$ cat src/rtl/cp0_exc_unit.sv
// MIPS-style CP0 exception unit: Status/Cause/EPC/BadVAddr/Count/Compare,
// trap and ERET sequencing, and a registered pipeline-flush/redirect pulse.
module cp0_exc_unit #(
  parameter int          HW_INT_NUM = 6,
  parameter int          COUNT_DIV  = 2,
  parameter logic [31:0] EXC_VECTOR = 32'h0000_0100,
  parameter logic [31:0] INT_VECTOR = 32'h0000_0040
) (
  input  logic                  clk,
  input  logic                  rst_n,
  input  logic                  we,
  input  logic [4:0]            waddr,
  input  logic [31:0]           wdata,
  input  logic                  re,
  input  logic [4:0]            raddr,
  output logic [31:0]           rdata,
  input  logic [HW_INT_NUM-1:0] hw_int_i,
  input  logic                  exc_valid_i,
  input  logic [4:0]            exccode_i,
  input  logic [31:0]           badvaddr_i,
  input  logic                  eret_i,
  input  logic [31:0]           pc_i,
  input  logic                  in_delay_i,
  input  logic                  pc_valid_i,
  output logic                  flush_o,
  output logic [31:0]           excaddr_o,
  output logic [31:0]           status_o,
  output logic [31:0]           cause_o,
  output logic [31:0]           epc_o,
  output logic                  timer_int_o
);

  localparam logic [4:0] ADDR_BADVADDR = 5'd8;
  localparam logic [4:0] ADDR_COUNT    = 5'd9;
  localparam logic [4:0] ADDR_COMPARE  = 5'd11;
  localparam logic [4:0] ADDR_STATUS   = 5'd12;
  localparam logic [4:0] ADDR_CAUSE    = 5'd13;
  localparam logic [4:0] ADDR_EPC      = 5'd14;

  localparam int PW = (COUNT_DIV > 1) ? $clog2(COUNT_DIV) : 1;
  localparam logic [PW-1:0] PRESC_LAST = PW'(COUNT_DIV - 1);

  logic [31:0]   badvaddr;
  logic [31:0]   count;
  logic [31:0]   compare;
  logic [PW-1:0] presc;
  logic          eq_q;
  logic [7:0]    status_im;
  logic          status_exl;
  logic          status_ie;
  logic          cause_bd;
  logic          cause_ti;
  logic [1:0]    cause_ip_sw;
  logic [5:0]    hw_ip;
  logic [4:0]    cause_exccode;
  logic [31:0]   epc;
  logic          flush;
  logic [31:0]   excaddr;

  logic [5:0]    hw_vec;
  logic [7:0]    cause_ip;
  logic [31:0]   status_val;
  logic [31:0]   cause_val;
  logic          count_eq;
  logic          presc_wrap;
  logic          int_pending;
  logic          take_exc;
  logic          take_int;
  logic          take_trap;
  logic          take_eret;
  logic          do_mtc0;
  logic          wr_count;
  logic          wr_compare;
  logic          wr_status;
  logic          wr_cause;
  logic          wr_epc;

  always_comb begin
    hw_vec = '0;
    hw_vec[HW_INT_NUM-1:0] = hw_int_i;
  end

  // The timer shares IP7 with hardware line 5.
  assign cause_ip   = {hw_ip[5] | cause_ti, hw_ip[4:0], cause_ip_sw};
  assign status_val = {3'b000, 1'b1, 12'h000, status_im, 6'b00_0000, status_exl, status_ie};
  assign cause_val  = {cause_bd, cause_ti, 14'h0000, cause_ip, 1'b0, cause_exccode, 2'b00};

  assign count_eq   = (count == compare);
  assign presc_wrap = (presc == PRESC_LAST);

  // Exception beats interrupt beats ERET beats MTC0.
  always_comb begin
    int_pending = status_ie & ~status_exl & (|(cause_ip & status_im));
    take_exc    = exc_valid_i;
    take_int    = ~exc_valid_i & pc_valid_i & int_pending;
    take_trap   = take_exc | take_int;
    take_eret   = eret_i & ~take_trap;
    do_mtc0     = we & ~take_trap & ~take_eret;
    wr_count    = do_mtc0 & (waddr == ADDR_COUNT);
    wr_compare  = do_mtc0 & (waddr == ADDR_COMPARE);
    wr_status   = do_mtc0 & (waddr == ADDR_STATUS);
    wr_cause    = do_mtc0 & (waddr == ADDR_CAUSE);
    wr_epc      = do_mtc0 & (waddr == ADDR_EPC);
  end

  // TI fires on a fresh Count/Compare match; eq_q starts high so the
  // zero/zero match out of reset does not count as one.
  always_ff @(posedge clk) begin
    if (!rst_n) begin
      count    <= '0;
      compare  <= '0;
      presc    <= '0;
      cause_ti <= 1'b0;
      eq_q     <= 1'b1;
    end else begin
      eq_q <= count_eq;
      if (wr_count) begin
        count <= wdata;
        presc <= '0;
      end else if (presc_wrap) begin
        count <= count + 32'd1;
        presc <= '0;
      end else begin
        presc <= presc + PW'(1);
      end
      if (wr_compare) begin
        compare  <= wdata;
        cause_ti <= 1'b0;
      end else if (count_eq && !eq_q) begin
        cause_ti <= 1'b1;
      end
    end
  end

  always_ff @(posedge clk) begin
    if (!rst_n) begin
      hw_ip <= '0;
    end else begin
      hw_ip <= hw_vec;
    end
  end

  // A trap taken while already at EXL keeps the original return point.
  always_ff @(posedge clk) begin
    if (!rst_n) begin
      status_im     <= '0;
      status_exl    <= 1'b0;
      status_ie     <= 1'b0;
      cause_bd      <= 1'b0;
      cause_ip_sw   <= '0;
      cause_exccode <= '0;
      epc           <= '0;
      badvaddr      <= '0;
    end else if (take_trap) begin
      if (!status_exl) begin
        epc      <= in_delay_i ? (pc_i - 32'd4) : pc_i;
        cause_bd <= in_delay_i;
      end
      status_exl    <= 1'b1;
      cause_exccode <= take_exc ? exccode_i : 5'h00;
      if (take_exc && (exccode_i == 5'h04 || exccode_i == 5'h05)) begin
        badvaddr <= badvaddr_i;
      end
    end else if (take_eret) begin
      status_exl <= 1'b0;
    end else begin
      if (wr_status) begin
        status_im  <= wdata[15:8];
        status_exl <= wdata[1];
        status_ie  <= wdata[0];
      end
      if (wr_cause) begin
        cause_ip_sw <= wdata[9:8];
      end
      if (wr_epc) begin
        epc <= wdata;
      end
    end
  end

  always_ff @(posedge clk) begin
    if (!rst_n) begin
      flush   <= 1'b0;
      excaddr <= '0;
    end else begin
      flush <= take_trap | take_eret;
      if (take_exc) begin
        excaddr <= EXC_VECTOR;
      end else if (take_int) begin
        excaddr <= INT_VECTOR;
      end else if (take_eret) begin
        excaddr <= epc;
      end
    end
  end

  always_comb begin
    rdata = '0;
    if (rst_n && re) begin
      case (raddr)
        ADDR_BADVADDR: rdata = badvaddr;
        ADDR_COUNT:    rdata = count;
        ADDR_COMPARE:  rdata = compare;
        ADDR_STATUS:   rdata = status_val;
        ADDR_CAUSE:    rdata = cause_val;
        ADDR_EPC:      rdata = epc;
        default:       rdata = '0;
      endcase
    end
  end

  assign flush_o     = flush;
  assign excaddr_o   = excaddr;
  assign status_o    = status_val;
  assign cause_o     = cause_val;
  assign epc_o       = epc;
  assign timer_int_o = cause_ti;

endmodule

$ cat config.mk
export PLATFORM = asap7
export DESIGN_NAME = cp0_exc_unit
export DESIGN_NICKNAME = d
export VERILOG_FILES = /design/src/rtl/cp0_exc_unit.sv
export SDC_FILE = /design/constraint.sdc
export NUM_CORES = 1
export LEC_CHECK = 0
export ABC_AREA = 1
export BUFFER_PORTS_ARGS = -buffer_cell BUFx4_ASAP7_75t_R
export CAP_MARGIN = 10
export CORE_MARGIN = 1.5
export CORE_UTILIZATION = 48
export CORNER = BC
export CTS_CLUSTER_DIAMETER = 30
export DETAILED_ROUTE_END_ITERATION = 7
export GPL_TIMING_DRIVEN = 0
export PLACE_DENSITY = 0.69
export SYNTH_ARGS = -nofsm -noshare
export SYNTH_HDL_FRONTEND = slang
export SYNTH_SLANG_ARGS = --single-unit
$ cat constraint.sdc
# times in ps, capacitances in fF
create_clock -name clk -period 680 [get_ports clk]
set_clock_uncertainty 15 [all_clocks]
set_input_delay 136 -clock clk [delete_from_list [all_inputs] [get_ports clk]]
set_output_delay 136 -clock clk [all_outputs]
set_load 0.5 [all_outputs]
==> impl_metrics.ini <==
[clocking]
cts_buffers = 17
ctsHoldBuffers = 0
h-tree-depth = 4
clockBufferDepth = 2
clkSinkCount = 188
clockRootBuffer = BUFx4
cts_tree = built
clkLatencyLatePin_ps = 68
post_cts_resize_count = 0
post-cts-setup-buffer-count = 0
cts.clk_slew.worst_paths_ps = 15

[worst_setup_path]
worstSetupPathType = in2out
critPathBufInv = 5
cp_num_cells = 9
required_ps = 529
reg2reg_depth = 9
cp_cell_sequence = BUFx4 -> INVx1 -> AND3x1 -> AND3x1 -> INVx1 -> BUFx2 -> OA221x2 -> AOI21x1 -> BUFx4
max_stage_delay_ps = 37
end_kind = output pin
cp.arrival_ps = 345
critical-path-top-delay-family = buffers and inverters
start_kind = input port
slowest_stage = OA221x2
crit_fanout = 10

[final_layout]
multi_input_area_um2 = 101
area_delta_synth_final_pct = 21.1
filler_cell_count = 2065
antenna_cells = 0
nNetsFinal = 1948
seq_area_um2 = 54.8
layout-drive-gt1-share_pct = 40.1
stdcell_area_um2 = 214

[grt]
grt_max_degree = 18
grt_pass1_vias = 13376
grt_use_total_pct = 13.4
overflow = 0
grt_first_pass_wirelength_mm = 7.92

[synthesis]
ys.flop_type = DFFHQNx1
netlist_top_cells_area = DFFHQNx1 31%, OA21x2 11%, NOR2x1 6.5%, NAND2x1 6.4%, INVx1 6.2%
yosys.area.top_type = DFFHQNx1
synth.avg_cell_area_um2 = 0.116
yosys_warnings = 1
syn_area_um2 = 176
synthTopCellsByCount = 252 x INVx1, 188 x DFFHQNx1, 188 x OA21x2
ys_seq_area_share_pct = 31.1
synth_top_area_share_pct = 31.1
netlist-cell-type-count = 39
async_flop_share_pct = 0
synth-seq-cells = 188
syn_inst = 1521
synth_most_common_cell = INVx1

[worst_hold_path]
hold_path_class = reg2reg
holdPathStages = 1

[placed_design]
dpl_cell_area_um2 = 207
hpwl_mm = 4.55
gp_congestion = 0.597
port_buffers = 246

[drt]
wirelength_mm = 5.58
first_pass_iters = 4
drt_iter0_markers = 200
m3_length_mm = 2.55
routedWlPerCell_um = 2.82
via_per_inst = 7.58
ant_nets = 0
dr_wl_m4_um = 702
vias = 14971
drc = 0
wl_m2_mm = 2.08

[power_and_ir_drop]
p_leak_nw = 140
powerDensity_nw_per_um2 = 4820
vdd_drop_max_mv = 2.34

[floorplanning]
core_um2 = 361
rows = 70
die-area_um2 = 492
die_h_um = 22.2
pin_count = 287
die_w_um = 22.2
start_util_pct = 48.8

[timing]
slew_headroom_pct = 77.8
setup_viol = 0
max_freq_ghz = 2.02
rsz0062_at_grt = no
finalCritPeriodShare_pct = 72.9
min_period_ps = 496
final.setup.tns_ps = 0
slew_violations = 0
worst_pin_slew_ps = 71.1
hold_viol = 0

[run_status]
status = finished, final reports clean

[run]
drv_cap = 0
-- cell usage in the layout (no fill, tap or decap), types with 5 or more instances in the layout --
master    netlist  final
BUFx2         117    117
AO21x1         75     75
AND4x1         13     13
AOI21x1        74     74
AO221x1         5      5
NOR3x1          5      5
INVx1         252    252
OAI21x1        61     61
OA211x2        35     35
OR4x1           7      7
OA21x2        188    188
INVx6           0      5
AND3x1         36     36
AO22x1         29     29
TIELOx1         1     38
AND2x2         38     38
NOR2x1        132    132
BUFx4           0    247
NAND3x1        16     16
XOR2x2         46     46
BUFx10          0     16
NAND2x1       129    129
AO32x1         28     28
DFFHQNx1      188    188
BUFx3           8      8
XNOR2x2        11     11
-- worst register-to-register path, stage delays in order (launching register included) --
cell and delay, ps:
DFFHQNx1 52, AOI21x1 16, NOR2x1 13, NAND2x1 16, OAI21x1 29, NAND3x2 32
NOR2x2 23, NAND2x1 37, INVx1 48, OA21x2 32
-- logic make-up (layout without fill, tap and decap cells) --
family,count (synthesis),in the layout,synth area share (%)
xor+xnor,57,57,5.18
compound gates,507,507,31.5
other cells,2,39,0.0496
flops,188,188,31.1
buf+inv,382,660,11.8
simple gates,385,385,20.4
-- final cells by class --
cell class	count	share of cell area [%]
Multi-Input combinational cell	949	47.2
Sequential cell	188	25.7
Timing Repair Buffer	246	11.7
Inverter	254	5.23
Buffer	128	4.51
Clock buffer	23	2.31
Tap cell	140	1.91
Tie cell	39	0.798
Clock inverter	9	0.682
-- registers in the layout, summed over array words and instances, names as in the netlist, 5 cells and up --
register / cells
badvaddr: 32
compare: 32
count: 32
epc_o: 32
excaddr_o: 32
status_im: 8
hw_ip: 6
cause_exccode: 5
-- report_power, final --
| group | internal (W) | switching, W | leakage [nW] |
|---|---|---|---|
| Sequential | 0.000434 | 0.00000858 | 30.7 |
| Combinational | 0.0000919 | 0.0000942 | 104 |
| Clock | 0.000217 | 0.000184 | 5.61 |
| Total | 0.000742 | 0.000287 | 140 |
-- layer usage --
metal	vias up	track usage (%)	part of all wire, %
M2	8122	30.8	37
M6	0	0	0
M1	5512	-	-
M3	1130	26.0	46
M4	203	4.81	13
M5	4	3.75	4.4
M7	-	0	0
-- per-stage QoR --
stage | total power, W | instances | utilization (%) | hold slack [ps] | setup slack, ps
4_1_cts | 0.00103 | 1976 | 59.1 | 22.0 | 188
2_1_floorplan | 0.000567 | 1558 | - | 20.2 | 250
3_5_place_dp | 0.000641 | 1944 | 57.4 | 21.3 | 189
3_3_place_gp | 0.000640 | 1944 | 57.4 | 21.0 | 188
5_1_grt | 0.00105 | 1976 | 59.1 | 23.4 | 180
6_report | 0.00103 | 1976 | 59.1 | 22.2 | 184
-- worst paths after layout --
| check | end | slack [ps] | from |
|---|---|---|---|
| setup / recovery | rdata[5] | 184 | raddr[0] |
| hold / removal | epc_o[0]$_SDFFE_PN0P_ | 22 | epc_o[0]$_SDFFE_PN0P_ |
| setup reg to reg | status_ie$_SDFFE_PN0P_ | 364 | timer_int_o$_SDFFE_PP0P_ |
| hold reg to reg | epc_o[0]$_SDFFE_PN0P_ | 22 | epc_o[0]$_SDFFE_PN0P_ |
Note: power is estimated with default switching activity, not from simulation.
